==> src/rtl/skintone_v1_00_a_frame_controller.sv <==
// Skin-tone pipeline frame controller.
// Accepts a command, loads the per-frame coefficient table into the datapath
// through a single-outstanding config write port, then gates a frame's worth
// of pixel beats into the datapath and waits for all results to drain.
// Optional feature: define SKINTONE_FRAME_CTRL_WRACK_TIMEOUT_EN to add a
// 16-cycle watchdog on config_wrack that aborts the frame to DONE.
//
// state  | meaning
// -------+---------------------------------------------------------------
// IDLE   | waiting for a command; accepts one opcode per cycle
// LOAD   | writing coefficient registers 0..C_NUM_REGS-1, one at a time
// STREAM | passing src beats to the datapath until frame_beats are sent
// DRAIN  | waiting for the remaining results to leave through the sink
// DONE   | one-cycle frame-complete pulse, then back to IDLE
module skintone_v1_00_a_frame_controller #(
    parameter int C_NUM_REGS    = 12,
    parameter int C_COUNT_WIDTH = 18
) (
    input  logic                      clk,
    input  logic                      rst,
    input  logic [15:0]               opcode,
    input  logic                      opcode_valid,
    output logic                      opcode_accept,
    input  logic [C_COUNT_WIDTH-1:0]  frame_beats,
    input  logic [8*C_NUM_REGS-1:0]   coef_in,
    output logic [35:0]               config_address,
    output logic [127:0]              config_datain,
    output logic                      config_wrreq,
    input  logic                      config_wrack,
    input  logic                      src_valid,
    output logic                      src_ready,
    output logic                      dp_valid,
    input  logic                      dp_ready,
    input  logic                      dp_result_valid,
    output logic                      dp_result_ready,
    input  logic                      sink_ready,
    output logic                      sink_valid,
    output logic                      done,
    output logic [35:0]               status
);

    localparam int IDX_W = (C_NUM_REGS > 1) ? $clog2(C_NUM_REGS) : 1;
    localparam logic [IDX_W-1:0] LAST_IDX = IDX_W'(C_NUM_REGS - 1);
    localparam logic [3:0] OP_RUN       = 4'h1;
    localparam logic [3:0] OP_LOAD_ONLY = 4'h2;

    typedef enum logic [2:0] {
        ST_IDLE   = 3'd0,
        ST_LOAD   = 3'd1,
        ST_STREAM = 3'd2,
        ST_DRAIN  = 3'd3,
        ST_DONE   = 3'd4
    } state_t;

    state_t                     state_q, state_d;
    logic                       run_q, run_d;
    logic [C_COUNT_WIDTH-1:0]   beats_q, beats_d;
    logic [8*C_NUM_REGS-1:0]    coef_q, coef_d;
    logic [C_COUNT_WIDTH-1:0]   in_count_q, in_count_d;
    logic [C_COUNT_WIDTH-1:0]   out_count_q, out_count_d;
    logic [IDX_W-1:0]           idx_q, idx_d;
    logic                       wait_ack_q, wait_ack_d;
    logic                       wrreq_q, wrreq_d;
    logic [35:0]                addr_q, addr_d;
    logic [127:0]               data_q, data_d;
    logic                       bad_op_q, bad_op_d;
    logic                       wd_flag;
`ifdef SKINTONE_FRAME_CTRL_WRACK_TIMEOUT_EN
    logic [4:0]                 wd_q, wd_d;
    logic                       wd_to_q, wd_to_d;
`endif

    logic accept_c;
    logic done_c;
    logic in_active;
    logic in_beat;
    logic out_beat;

    // Only the command code field has meaning here; the low bits are ignored.
    logic unused_opcode_bits;
    assign unused_opcode_bits = ^opcode[11:0];

    assign in_active = (state_q == ST_STREAM) && (in_count_q < beats_q);
    assign in_beat   = in_active && src_valid && dp_ready;
    assign out_beat  = ((state_q == ST_STREAM) || (state_q == ST_DRAIN))
                       && dp_result_valid && sink_ready;

    // Next-state and command/handshake decisions for the frame sequencer.
    always_comb begin
        state_d     = state_q;
        run_d       = run_q;
        beats_d     = beats_q;
        coef_d      = coef_q;
        in_count_d  = in_count_q;
        out_count_d = out_count_q;
        idx_d       = idx_q;
        wait_ack_d  = wait_ack_q;
        wrreq_d     = 1'b0;
        addr_d      = addr_q;
        data_d      = data_q;
        bad_op_d    = bad_op_q;
        accept_c    = 1'b0;
        done_c      = 1'b0;
`ifdef SKINTONE_FRAME_CTRL_WRACK_TIMEOUT_EN
        wd_d        = wd_q;
        wd_to_d     = wd_to_q;
`endif
        case (state_q)
            ST_IDLE: begin
                if (opcode_valid) begin
                    accept_c    = 1'b1;
                    beats_d     = frame_beats;
                    coef_d      = coef_in;
                    in_count_d  = '0;
                    out_count_d = '0;
                    idx_d       = '0;
                    wait_ack_d  = 1'b0;
`ifdef SKINTONE_FRAME_CTRL_WRACK_TIMEOUT_EN
                    wd_to_d     = 1'b0;
`endif
                    case (opcode[15:12])
                        OP_RUN: begin
                            run_d    = 1'b1;
                            bad_op_d = 1'b0;
                            state_d  = ST_LOAD;
                        end
                        OP_LOAD_ONLY: begin
                            run_d    = 1'b0;
                            bad_op_d = 1'b0;
                            state_d  = ST_LOAD;
                        end
                        default: begin
                            bad_op_d = 1'b1;
                        end
                    endcase
                end
            end
            ST_LOAD: begin
                if (!wait_ack_q) begin
                    // Issue the next write; the request is a single-cycle pulse.
                    wrreq_d    = 1'b1;
                    addr_d     = {32'(idx_q), 4'h0};
                    data_d     = {120'b0, coef_q[8*int'(idx_q) +: 8]};
                    wait_ack_d = 1'b1;
`ifdef SKINTONE_FRAME_CTRL_WRACK_TIMEOUT_EN
                    wd_d       = 5'd0;
`endif
                end else if (config_wrack) begin
                    wait_ack_d = 1'b0;
                    if (idx_q == LAST_IDX) begin
                        state_d = run_q ? ST_STREAM : ST_DONE;
                    end else begin
                        idx_d = idx_q + 1'b1;
                    end
                end
`ifdef SKINTONE_FRAME_CTRL_WRACK_TIMEOUT_EN
                else if (wd_q == 5'd15) begin
                    wd_to_d    = 1'b1;
                    wait_ack_d = 1'b0;
                    state_d    = ST_DONE;
                end else begin
                    wd_d = wd_q + 5'd1;
                end
`endif
            end
            ST_STREAM: begin
                if (in_beat) begin
                    in_count_d = in_count_q + 1'b1;
                end
                if (out_beat) begin
                    out_count_d = out_count_q + 1'b1;
                end
                // Leave as soon as the last in-beat is taken (or at once for empty frames).
                if (in_count_d == beats_q) begin
                    state_d = ST_DRAIN;
                end
            end
            ST_DRAIN: begin
                if (out_beat) begin
                    out_count_d = out_count_q + 1'b1;
                end
                if (out_count_d >= beats_q) begin
                    state_d = ST_DONE;
                end
            end
            ST_DONE: begin
                done_c  = 1'b1;
                state_d = ST_IDLE;
            end
            default: begin
                state_d = ST_IDLE;
            end
        endcase
    end

    // State and datapath registers with synchronous reset.
    always_ff @(posedge clk) begin
        if (rst) begin
            state_q     <= ST_IDLE;
            run_q       <= 1'b0;
            beats_q     <= '0;
            coef_q      <= '0;
            in_count_q  <= '0;
            out_count_q <= '0;
            idx_q       <= '0;
            wait_ack_q  <= 1'b0;
            wrreq_q     <= 1'b0;
            addr_q      <= '0;
            data_q      <= '0;
            bad_op_q    <= 1'b0;
`ifdef SKINTONE_FRAME_CTRL_WRACK_TIMEOUT_EN
            wd_q        <= 5'd0;
            wd_to_q     <= 1'b0;
`endif
        end else begin
            state_q     <= state_d;
            run_q       <= run_d;
            beats_q     <= beats_d;
            coef_q      <= coef_d;
            in_count_q  <= in_count_d;
            out_count_q <= out_count_d;
            idx_q       <= idx_d;
            wait_ack_q  <= wait_ack_d;
            wrreq_q     <= wrreq_d;
            addr_q      <= addr_d;
            data_q      <= data_d;
            bad_op_q    <= bad_op_d;
`ifdef SKINTONE_FRAME_CTRL_WRACK_TIMEOUT_EN
            wd_q        <= wd_d;
            wd_to_q     <= wd_to_d;
`endif
        end
    end

`ifdef SKINTONE_FRAME_CTRL_WRACK_TIMEOUT_EN
    assign wd_flag = wd_to_q;
`else
    assign wd_flag = 1'b0;
`endif

    // Combinational strobes are held low while reset is asserted.
    assign opcode_accept   = accept_c & ~rst;
    assign done            = done_c & ~rst;
    assign dp_valid        = in_active & src_valid & ~rst;
    assign src_ready       = in_active & dp_ready & ~rst;

    assign sink_valid      = dp_result_valid;
    assign dp_result_ready = sink_ready;

    assign config_address  = addr_q;
    assign config_datain   = data_q;
    assign config_wrreq    = wrreq_q;

    assign status = 36'({out_count_q, wd_flag, bad_op_q, (state_q != ST_IDLE), 3'(state_q)});

endmodule

==> config.mk <==
export PLATFORM = ihp-sg13g2
export DESIGN_NAME = skintone_v1_00_a_frame_controller
export DESIGN_NICKNAME = d
export VERILOG_FILES = /design/src/rtl/skintone_v1_00_a_frame_controller.sv
export SDC_FILE = /design/constraint.sdc
export NUM_CORES = 1
export LEC_CHECK = 0
export ABC_AREA = 1
export BUFFER_PORTS_ARGS = -buffer_cell sg13g2_buf_1
export CAP_MARGIN = 10
export CORE_MARGIN = 20
export CORE_UTILIZATION = 43
export CTS_CLUSTER_DIAMETER = 200
export DETAILED_ROUTE_END_ITERATION = 10
export PLACE_DENSITY = 0.68
export SLEW_MARGIN = 15
export SYNTH_ARGS = -nofsm -noshare
export SYNTH_HDL_FRONTEND = slang
export SYNTH_SLANG_ARGS = --single-unit
==> constraint.sdc <==
create_clock -name clk -period 3.5 [get_ports clk]
set_clock_uncertainty 0.1 [all_clocks]
set_input_delay 0.7 -clock clk [delete_from_list [all_inputs] [get_ports clk]]
set_output_delay 0.7 -clock clk [all_outputs]
set_load 0.1 [all_outputs]
# [Word-level counts from Yosys, hierarchy flattened]
# Index checks and enable logic that the tools add are counted.
[word_totals] elab_cells=96 in_bits=138 reg_bits=173 out_inout_bits=207
[classes] muxes=31 addsub=3 n_eq_ne=16 bitwise=9 reduce_logical=22 shift=1 order_cmp=2
[ops] operator="$shiftx A96 B8 Y8" count=1
[ops] operator="$mux W18" count=5
[ops] operator="$pmux W18 S3" count=1
[ops] operator="$add A18 B1 Y18 const B" count=2
[ops] operator="$pmux W18 S2" count=1
[ops] operator="$mux W3" count=8
[ops] operator="$eq A18 B18 Y1" count=1
[ops] operator="$ge A18 B18 Y1" count=1
[ops] operator="$lt A18 B18 Y1" count=1
[ops] operator="$mux W4" count=4
[ops] operator="$ne A2 B2 Y1 const B" count=6
[ops] operator="$pmux W3 S4" count=1
[ops] operator="$reduce_and A2 Y1" count=5
[ops] operator="$mux W1" count=8
[ops] operator="$pmux W4 S2" count=1
[ops] operator="$reduce_and A7 Y1" count=1
[ops] operator="$and A1 B1 Y1" count=6
[ops] operator="$eq A3 B2 Y1 const B" count=2
[ops] operator="$reduce_bool A2 Y1" count=3
[ops] operator="$reduce_bool A3 Y1" count=2
[ops] operator="$logic_and A1 B1 Y1" count=5
[ops] operator="$reduce_and A5 Y1" count=1
[ops] operator="$add A4 B1 Y4 const B" count=1
[ops] operator="$eq A4 B1 Y1 const B" count=1
[ops] operator="11 further kinds" count=16

# [Longest topological paths before layout]
# Gate-level depths: netlist (run 1).
[logic_depth] ltp_word=9 mapped_depth=33 mapped_depth_nobuf=33

# [Worst setup path before layout (run 1)]
# No wires, ideal clock.
[synth_timing] path_type="input port to flip-flop" from="input sink_ready" to="register state_q[0]" required_time_ps=3276 cell_stages=28 slack_ps=453 arrival_time_ps=2823 n_path_buf=1 setup_time_ps=124 cell_sequence="and3_1 > buf_2 > nand3_1 > nor2_2 > nand3_1 > nor2b_2 > nand2_2 > nor2b_2 > nand2_2 > nor2b_2 > inv_2 > nor2_2 > inv_1 > nor2_2 > inv_2 > nor2_2 > inv_1 > nor2_2 > inv_2 > nor3_2 > nand2_1 > xnor2_1 > inv_1 > a21oi_1 > nand2_1 > a21oi_2 > nand3_1 > a21oi_2"
[synth_between] elab_chain_cells=6
[synth_lines] item="from (decl)" line_no="36" source="input logic sink_ready,"
[synth_lines] item="$logic_and A1 B1 Y1" line_no="86" source="&& dp_result_valid && sink_ready;"
[synth_lines] item="$mux W18"
[synth_lines] item="$mux W18" line_no="108" source="case (state_q)"
[synth_lines] item="$ge A18 B18 Y1" line_no="182" source="if (out_count_d >= beats_q) begin"
[synth_lines] item="$ne A2 B1 Y1 (no source line)"
[synth_lines] item="$reduce_and A7 Y1 (no source line)"
[synth_lines] item="to (signal assigned)" line_no="216" source="state_q <= state_d;"
[synth_lines] item="to (decl)" line_no="55" source="state_t state_q, state_d;"
# No other way between the ends. The select of a mux whose other input is x is not followed.
# A chain may end at the register's enable or synchronous reset.

# [Worst setup path after layout (run 1)]
[layout_timing] from="register state_q[1]" to="register state_q[0]"
[layout_between] elab_chain_cells=9 word_cells_on_any_way=25 classes_between="order compare: 1; eq/ne: 11; mux: 5; reduce/logical: 8"
[layout_lines] item="$eq A3 B2 Y1, on equally long branches" line_no="83, 85, 108"
[layout_lines] item="$logic_or A1 B1 Y1 / $logic_and A1 B1 Y1 (equally long branches)" line_no="85, 83"
[layout_lines] item="$logic_and A1 B1 Y1, on equally long branches (2 in a row)" line_no="86, 84"
[layout_lines] item="$mux W18, on equally long branches"
[layout_lines] item="$mux W18" line_no="108"
[layout_lines] item="$ge A18 B18 Y1 / $eq A18 B18 Y1 (equally long branches)" line_no="182, 174"
[layout_lines] item="$ne A2 B1 Y1 (no source line)"
[layout_lines] item="$reduce_and A7 Y1 (no source line)"
# Parallel ways exist; a longest one is shown, timed or not. The select of a mux whose other input is x is not followed.

==> results of run 1 <==
## layer usage
layer   global-route usage (%)  vias to the layer above  routed length, microns  share of wire (%)
Metal5                       0                        -                       0                  0
Metal4                 0.07100                        0                    1081                2.5
Metal3                   14.56                      174                   18770                 43
Metal2                   22.89                     4029                   23650                 54
Metal1                       -                     5077                       -                  -
## cell usage in the layout (no fill, tap or decap), types with 4 or more instances in the layout
| master | instances |
|---|---|
| nor3_2 | 5 |
| a22oi_1 | 12 |
| nor2b_1 | 6 |
| xor2_1 | 7 |
| nand4_1 | 7 |
| tielo | 165 |
| nand2b_1 | 8 |
| inv_2 | 7 |
| buf_16 | 16 |
| nand3_1 | 58 |
| a21oi_1 | 233 |
| tiehi | 173 |
| buf_1 | 268 |
| inv_1 | 192 |
| nand2_2 | 20 |
| nor2_1 | 54 |
| nand2_1 | 138 |
| nor2_2 | 12 |
| nor3_1 | 9 |
| buf_8 | 33 |
| dfrbpq_1 | 173 |
| o21ai_1 | 192 |
| a221oi_1 | 4 |
| xnor2_1 | 23 |
| nor2b_2 | 4 |
## final timing paths
kind	endpoint	slack (ns)	cells after the start
hold reg to reg	coef_q[87]$_SDFFE_PP0P_	0.19	2
setup / recovery	state_q[0]$_SDFFE_PP0P_	0.48	29
hold / removal	coef_q[87]$_SDFFE_PP0P_	0.19	2
setup reg to reg	state_q[0]$_SDFFE_PP0P_	0.48	29
## area by class of cell
class                   instances  area, sq um  area share, %
clock buffers                  49         1504          6.616
clock inverters                13        70.76         0.3112
inverters                     187         1036          4.557
multi-input cells             799         7252          31.90
flip-flops and latches        173         8475          37.28
tie cells                     338         2453          10.79
repair buffers                268         1945          8.555
## flip-flops by register name, summed over array words and instances (netlist names)
| register | cells |
|---|---|
| in_count_q | 18 |
| coef_q | 96 |
| config_address | 4 |
| wait_ack_q | 1 |
| out_count_q | 18 |
| run_q | 1 |
| bad_op_q | 1 |
| config_wrreq | 1 |
| state_q | 3 |
| beats_q | 18 |
| config_datain | 8 |
| idx_q | 4 |
## metrics by stage
step	utilization [%]	hold slack, ns	setup WS (ns)	power [mW]
floorplan	-	0.1647	0.4527	4.789
global placement	49.88	0.1785	0.2814	5.180
detailed placement	49.88	0.1867	0.2561	5.216
CTS	53.59	0.1941	0.4832	7.247
global route	53.59	0.2082	0.08345	7.564
finish	53.59	0.1936	0.4828	7.242
## where the power goes
part	switching [mW]	internal, mW
clock	0.655	1.37
sequential	0.146	3.20
combinational	1.46	0.410
## critical path, delay by kind of cell, from the launching register on
family / cells / cell delay (ns)
xor gates and xnor gates: 1 / 0.13
and+or+nand+nor: 18 / 1.87
buffers and inverters: 7 / 0.32
DFF: 1 / 0.23
AOI/OAI and AO/OA: 3 / 0.24
## logic make-up after synthesis
| group | share of synthesized area [%] |
|---|---|
| compound gates | 21.92 |
| buf+inv | 15.54 |
| simple gates | 14.65 |
| flops | 45.47 |
| xor+xnor | 2.337 |
| other cells | 0.07788 |
==> impl_metrics.toml, run 1 <==
[sta]
fin_crit_sh_pct = 86.21
max-slew-margin-rel_pct = 81.37
drv_fanout = 1
report.final.slew_viol_count = 0
setup_viol = 0
min_period_ns = 3.017
hold_viol_final = 0
setup_tns_ns = 0
max_clock_freq_ghz = 0.3314
rsz0062_at_grt = "no"
worstMarginPinSlew_ns = 0.4670

[place]
gp_congestion = 0.5660
dp.cells = 1765
place_area_sq_mm = 0.02116
io_buffer_count = 167
hpwl_microns = 36570

[finish]
layout-drive-gt1-share_pct = 5.473
final_nets = 1954
stdcell_area_sq_mm = 0.02274
fill_cells = 2480
area_growth_pct = 21.99
stdcell_count = 1827
n_antenna_cell = 0

[global_routing]
grt_util_all_layers_pct = 9.155
grt_pass1_vias = 9462
antenna_found_initial = 0
grt_max_degree = 17
grt_pass1_wl_microns = 64990
grt-ovfl-total = 0

[setup_path]
cp.arrival_ns = 3.16
worstPathMaxFanout = 8
start_kind = "register"
slowest_delay_ns = 0.23
crit_type = "reg -> reg"
cp_common_cell = "nor2_2"
crit_path_end_kind = "register"
slowest_stage = "dfrbpq_1"
critPathLaunch = "state_q[1]$_SDFFE_PP0P_"
worstPathRequired_ns = 3.65
reg2reg_from = "state_q[1]$_SDFFE_PP0P_"

[synth]
ys_top_cells_by_area = "dfrbpq_1 (45%), a21oi_1 (11%), buf_1 (9.5%), o21ai_1 (9.3%), nand2_1 (5.4%)"
synthCells = 1410
synth_most_common_cell = "buf_1"
post-synth-top-area-cell = "dfrbpq_1"
synth_flop_cell = "dfrbpq_1"
ys_seq_area_share_pct = 45.47
synth_common_cells = "buf_1 (244), a21oi_1 (233), o21ai_1 (192), inv_1 (179), dfrbpq_1 (173)"
yosysTopAreaCellShare_pct = 45.47
synth-seq-cells = 173
avgSynthCellArea_sq_um = 13.22
yosysWarnings = 1
syn_area_sq_mm = 0.01864
yosys.cell_types.count = 30

[outcome]
violations = "fanout limit"
outcome = "finished with violations"

[floorplanning]
tapCellCount = 0
fp.dieW_microns = 248.2
core-area_sq_mm = 0.04242
num_rows = 54
die_area_sq_mm = 0.06160
die_h_microns = 248.2
initial_core_util_pct = 43.93
io_pins = 345

[route]
drtIter0Drc = 434
ant_nets = 0
vias = 9280
drt-vias-per-instance = 5.079
first_pass_iters = 5
wl_per_cell_microns = 23.81
wirelength_microns = 43500
drcViolationCount = 0

[clock_network]
cts_buffers = 49
cts_setup_buffers = 0
worstSkewPairLatency_ns = 0.37
cts_tree = "built"
ctsResizeCount = 0
clkTransAtPathRegs_ns = 0.03
cts_buffer_depth = 3
htreeDepth = 5
hold_buffers = 0
clock_sink_count = 173
root_buffer = "buf_8"

[min_path]
min_path_type = "reg -> reg"
worstHoldStart = "coef_q[87]$_SDFFE_PP0P_"

[job]
drv_cap = 0

[power_and_ir_drop]
irDropWorstVdd_uv = 4509
p_leak_nw = 1321
p_per_area_mw_per_mm2 = 318.5
(Power assumes the default switching activity.)
==> inputs of run 2 (changes only) <==
ABC_AREA = not set   (was 1)
PLACE_DENSITY = 0.67   (was 0.68)
==> run 2 against run 1 <==
Compared with the run above:
- the flow still finishes with violations (fanout limit)
- clock-buffer cell count stayed put
- global-route usage hardly changed
- core utilization is 1.6 points lower
- synthesized cell count is 2.1% higher
- design area is 5.1% higher
- register-to-register slack better by 0.33 ns
- critical path type is now reg -> out
- critical endpoint is now src_ready
- largest power group unchanged
==> impl_metrics.toml, run 2 <==
[floorplanning]
die_h_microns = 257.5
initial_core_util_pct = 44.29
core-area_sq_mm = 0.04593
tapCellCount = 0
io_pins = 345
fp.dieW_microns = 257.5
die_area_sq_mm = 0.06630
num_rows = 56

[place]
dp_worst_setup_slack_ns = 0.6209
gp_congestion = 0.5574
io_buffer_count = 167
place_area_sq_mm = 0.02232
hpwl_microns = 38740

[clock_network]
root_buffer = "buf_8"
worstSkewPairLatency_ns = 0.38
hold_buffers = 0
ctsResizeCount = 0
clock_sink_count = 173
htreeDepth = 5
cts_setup_buffers = 0
cts_buffer_depth = 3
cts_tree = "built"
cts_buffers = 49
clkTransAtPathRegs_ns = 0.03

[sta]
rsz0062_at_grt = "no"
report.final.slew_viol_count = 0
setup_viol = 0
max_clock_freq_ghz = 0.3139
worstMarginPinSlew_ns = 0.5374
hold_viol_final = 0
setup_ws_ns = 0.3147
fin_crit_sh_pct = 91.01
drv_fanout = 1
setup_tns_ns = 0
max-slew-margin-rel_pct = 78.57
min_period_ns = 3.185

[synth]
post-synth-top-area-cell = "dfrbpq_1"
ys_top_cells_by_area = "dfrbpq_1 (42%), nand2_1 (9.8%), buf_1 (9.4%), a21oi_1 (8.0%), mux4_1 (4.5%)"
synth_common_cells = "nand2_1 (274), buf_1 (263), a21oi_1 (179), dfrbpq_1 (173), nor2_1 (86)"
yosysWarnings = 1
synth_most_common_cell = "nand2_1"
yosysTopAreaCellShare_pct = 41.67
synth-compound-area-share_pct = 13.94
synth-xor-area-share_pct = 1.927
synth_flop_cell = "dfrbpq_1"
synth_mux_area_share_pct = 6.013
yosys.cell_types.count = 39
avgSynthCellArea_sq_um = 14.13
ys_seq_area_share_pct = 41.67
syn_area_sq_mm = 0.02034
synth-seq-cells = 173
synth-simple-area-share_pct = 23.31
synth_comb_area_leader = "simple AND/OR/NAND/NOR gates"
synthCells = 1439

[route]
ant_nets = 0
vias = 9899
wl_per_cell_microns = 25.92
wirelength_microns = 47100
drcViolationCount = 0
drtIter0Drc = 576
first_pass_iters = 5
drt-vias-per-instance = 5.448

[finish]
fill_cells = 2661
final_nets = 1944
stdcell_area_sq_mm = 0.02389
final_common_cell = "nand2_1"
largest_reg_flops = 96
layout_common_cells = "nand2_1 (274), buf_1 (268), a21oi_1 (179), dfrbpq_1 (173), tiehi (173)"
layout-drive-gt1-share_pct = 3.522
n_antenna_cell = 0
top_register = "coef_q"
area_growth_pct = 17.48

[power_and_ir_drop]
p_switching_mw = 1.271
clockPowerShare_pct = 36.8
power.internal_mw = 4.264
p_per_area_mw_per_mm2 = 231.7
irDropWorstVdd_uv = 6356
p_sw_share_pct = 22.96
seq_power_share_pct = 50.8
p_leak_nw = 1472
p_comb_share_pct = 12.4

[setup_path]
worstPathMaxFanout = 7
crit_path_end_kind = "output port"
crit_type = "reg -> out"
start_kind = "register"
cp.arrival_ns = 2.39
worstPathRequired_ns = 2.70

[global_routing]
grt_pass1_wl_microns = 70080
grt_max_degree = 17
antenna_found_initial = 0
grt_util_all_layers_pct = 9.138
grt-ovfl-total = 0
grt_pass1_vias = 10117

[outcome]
violations = "fanout limit"
outcome = "finished with violations"

[job]
drv_cap = 0

[min_path]
min_path_type = "reg -> reg"
-- run 2: cells by family after synthesis --
group	count (synthesis)
AND/OR/NAND/NOR	570
buffers and inverters	333
AO/OA/AOI/OAI	293
flip-flops	173
multiplexers	41
XOR/XNOR	27
other	2
-- run 2: stage by stage --
stage                     total power [mW]  util [%]  std cells  hold WS, ns
after floorplan                      3.427         -       1775       0.1772
after global placement               3.499     48.60       1755       0.1866
after detailed placement             3.507     48.60       1755       0.1920
after CTS                            5.553     52.03       1817       0.1993
after global routing                 5.715     52.03       1817       0.2119
final                                5.537     52.03       1817       0.1973
-- run 2: critical path, stage by stage, from the launching register on --
cell and delay, ns:
dfrbpq_1 0.28, xor2_1 0.20, nor2_1 0.07, a221oi_1 0.19
o21ai_1 0.19, a221oi_1 0.33, nand2_1 0.28, nor2_1 0.10
buf_1 0.36
-- run 2: path summary, 6_finish.rpt --
check	slack, ns	start	endpoint	depth (start not counted)
max	0.31	beats_q[3]$_SDFFE_PP0P_	src_ready	8
max reg2reg	0.81	state_q[1]$_SDFFE_PP0P_	state_q[1]$_SDFFE_PP0P_	13
min reg2reg	0.20	coef_q[94]$_SDFFE_PP0P_	coef_q[94]$_SDFFE_PP0P_	2
min	0.20	coef_q[94]$_SDFFE_PP0P_	coef_q[94]$_SDFFE_PP0P_	2
-- run 2: layout make-up --
class                      count  area [sq um]  area share, %
timing repair buffer         270          1963          8.216
clock inverter                13         70.76         0.2962
inverter                      43         235.9         0.9872
sequential                   173          8475          35.47
multi-input combinational    931          9192          38.47
tie                          338          2453          10.27
clock buffer                  49          1504          6.295
-- run 2: layer usage --
layer / wire length [microns] / share of wire, % / up-vias / GRT usage (%)
Metal2: 26140 / 55 / 4443 / 23.50
Metal1: - / - / 5230 / -
Metal5: 0 / 0 / - / 0
Metal3: 19120 / 41 / 226 / 13.57
Metal4: 1838 / 3.9 / 0 / 0.6052
-- run 2: power by group through the flow --
stage                     Sequential [mW]  Clock, mW  Combinational [mW]
after floorplan                      2.82          0               0.607
after global placement               2.83          0               0.666
after detailed placement             2.84          0               0.671
after CTS                            2.81       2.07               0.673
after global routing                 2.82       2.16               0.735
final                                2.81       2.04               0.688
==> inputs of run 3 (changes only) <==
REMOVE_ABC_BUFFERS = 1   (was not set)
==> run 3 against run 2 <==
Compared with the run above:
- final cell count unchanged
- largest cell class unchanged
- sequential power about the same
- power about the same
- core utilization about the same
- largest power group unchanged
- die area unchanged
- hold slack got worse by 0.0012 ns
- clock power about the same
- clock-buffer cell count unchanged
- setup slack improved by 0.020 ns
- sequential cell count unchanged
- global-route usage decreased by 0.21 points
- the flow still finishes with violations (fanout limit)
==> impl_metrics.toml, run 3 (synthesized netlist as in run 2, its figures left out) <==
[power_and_ir_drop]
p_leak_nw = 1462
p_per_area_mw_per_mm2 = 231.9
p_comb_share_pct = 12.3
power.internal_mw = 4.263
seq_power_share_pct = 50.7
p_switching_mw = 1.275
irDropWorstVdd_uv = 2983
p_sw_share_pct = 23.01
clockPowerShare_pct = 36.9

[floorplanning]
initial_core_util_pct = 44.29
core-area_sq_mm = 0.04593
io_pins = 345
tapCellCount = 0
num_rows = 56
die_area_sq_mm = 0.06630
die_h_microns = 257.5
fp.dieW_microns = 257.5

[clock_network]
ctsResizeCount = 0
cts_buffers = 49
htreeDepth = 5
cts_buffer_depth = 3
clock_sink_count = 173
worstSkewPairLatency_ns = 0.37
clkTransAtPathRegs_ns = 0.03
cts_setup_buffers = 0
hold_buffers = 0
cts_tree = "built"
root_buffer = "buf_8"

[route]
vias = 9732
wl_metal3_microns = 19840
wirelength_microns = 45810
wl_metal4_microns = 886
drt-vias-per-instance = 5.356
drcViolationCount = 0
wl_per_cell_microns = 25.21
wirelength_metal2_microns = 25080
drtIter0Drc = 432
first_pass_iters = 4
ant_nets = 0

[sta]
max-slew-margin-rel_pct = 78.23
drv_fanout = 1
report.final.slew_viol_count = 0
hold_viol_final = 0
rsz0062_at_grt = "no"
whs_ns = 0.1961
setup_viol = 0
min_period_ns = 3.166
max_clock_freq_ghz = 0.3159
fin_crit_sh_pct = 90.44
setup_tns_ns = 0
worstMarginPinSlew_ns = 0.5459

[job]
drv_cap = 0

[finish]
layout-drive-gt1-share_pct = 3.412
fill_cells = 2706
top_register = "coef_q"
register_area_sq_mm = 0.008475
utilization_pct = 52.02
stdcell_count = 1817
final_nets = 1944
final_common_cell = "nand2_1"
multi_input_area_sq_mm = 0.009192
area_growth_pct = 17.46
n_antenna_cell = 0
largest_reg_flops = 96
layout_common_cells = "nand2_1 (274), buf_1 (270), a21oi_1 (179), dfrbpq_1 (173), tiehi (173)"

[outcome]
violations = "fanout limit"
outcome = "finished with violations"

[global_routing]
grt_pass1_vias = 9912
grt-ovfl-total = 0
grt_util_all_layers_pct = 8.926
antenna_found_initial = 0
grt_pass1_wl_microns = 68920
grt_max_degree = 17

[setup_path]
crit_path_end_kind = "output port"
cp.arrival_ns = 2.37
worstPathRequired_ns = 2.70
worstPathMaxFanout = 8
crit_type = "reg -> out"
start_kind = "register"
worst-r2r-setup-slack_ns = 0.78

[min_path]
min_path_type = "reg -> reg"

[place]
io_buffer_count = 167
dp.cells = 1755
gp_congestion = 0.5578
hpwl_microns = 37420
==> run 3: cell types whose count changed in the layout (fill, tap and decap cells not counted) <==
| cell | delta |
|---|---|
| buf_2 | -2 |
| buf_1 | +2 |
==> run 3: worst paths after layout <==
check / from / endpoint / depth (start not counted)
setup / recovery: state_q[2]$_SDFFE_PP0P_ / src_ready / 8
hold / removal: coef_q[10]$_SDFFE_PP0P_ / coef_q[10]$_SDFFE_PP0P_ / 2
setup reg to reg: out_count_q[2]$_SDFFE_PP0P_ / state_q[1]$_SDFFE_PP0P_ / 11
hold reg to reg: coef_q[10]$_SDFFE_PP0P_ / coef_q[10]$_SDFFE_PP0P_ / 2
==> run 3: final cells by class <==
class / instances / area share [%]
Tie cell: 338 / 10.27
Clock buffer: 49 / 6.296
Multi-Input combinational cell: 931 / 38.47
Sequential cell: 173 / 35.48
Inverter: 43 / 0.9873
Timing Repair Buffer: 270 / 8.202
Clock inverter: 13 / 0.2962
==> run 3: metal layers <==
metal	vias up	part of all wire (%)	GRT usage, %
Metal1	5241	-	-
Metal2	4324	55	22.58
Metal3	167	43	14.01
Metal4	0	1.9	0
Metal5	-	0	0
==> run 3: power groups by stage <==
stage | clock network [mW] | logic (mW) | registers, mW
detailed placement | 0 | 0.669 | 2.83
CTS | 2.07 | 0.671 | 2.81
global route | 2.16 | 0.731 | 2.81
finish | 2.05 | 0.684 | 2.81
global placement | 0 | 0.664 | 2.83
floorplan | 0 | 0.533 | 2.83
==> run 3: metrics by stage <==
stage | area (sq um) | power [mW] | worst slack [ns]
2_1_floorplan | 20360 | 3.365 | -1.249
3_3_place_gp | 22320 | 3.493 | 0.5920
3_5_place_dp | 22320 | 3.501 | 0.5706
4_1_cts | 23890 | 5.546 | 0.3219
5_1_grt | 23890 | 5.704 | 0.1316
6_report | 23890 | 5.539 | 0.3345
==> run 3: worst max-delay path, cell delays in order, from the launching register on <==
cell and delay (ns):
dfrbpq_1 0.25, nor2_2 0.15, nand4_1 0.15, a221oi_1 0.34
nor2_1 0.10, a221oi_1 0.22, nand2_1 0.21, nor2_1 0.19
buf_1 0.39
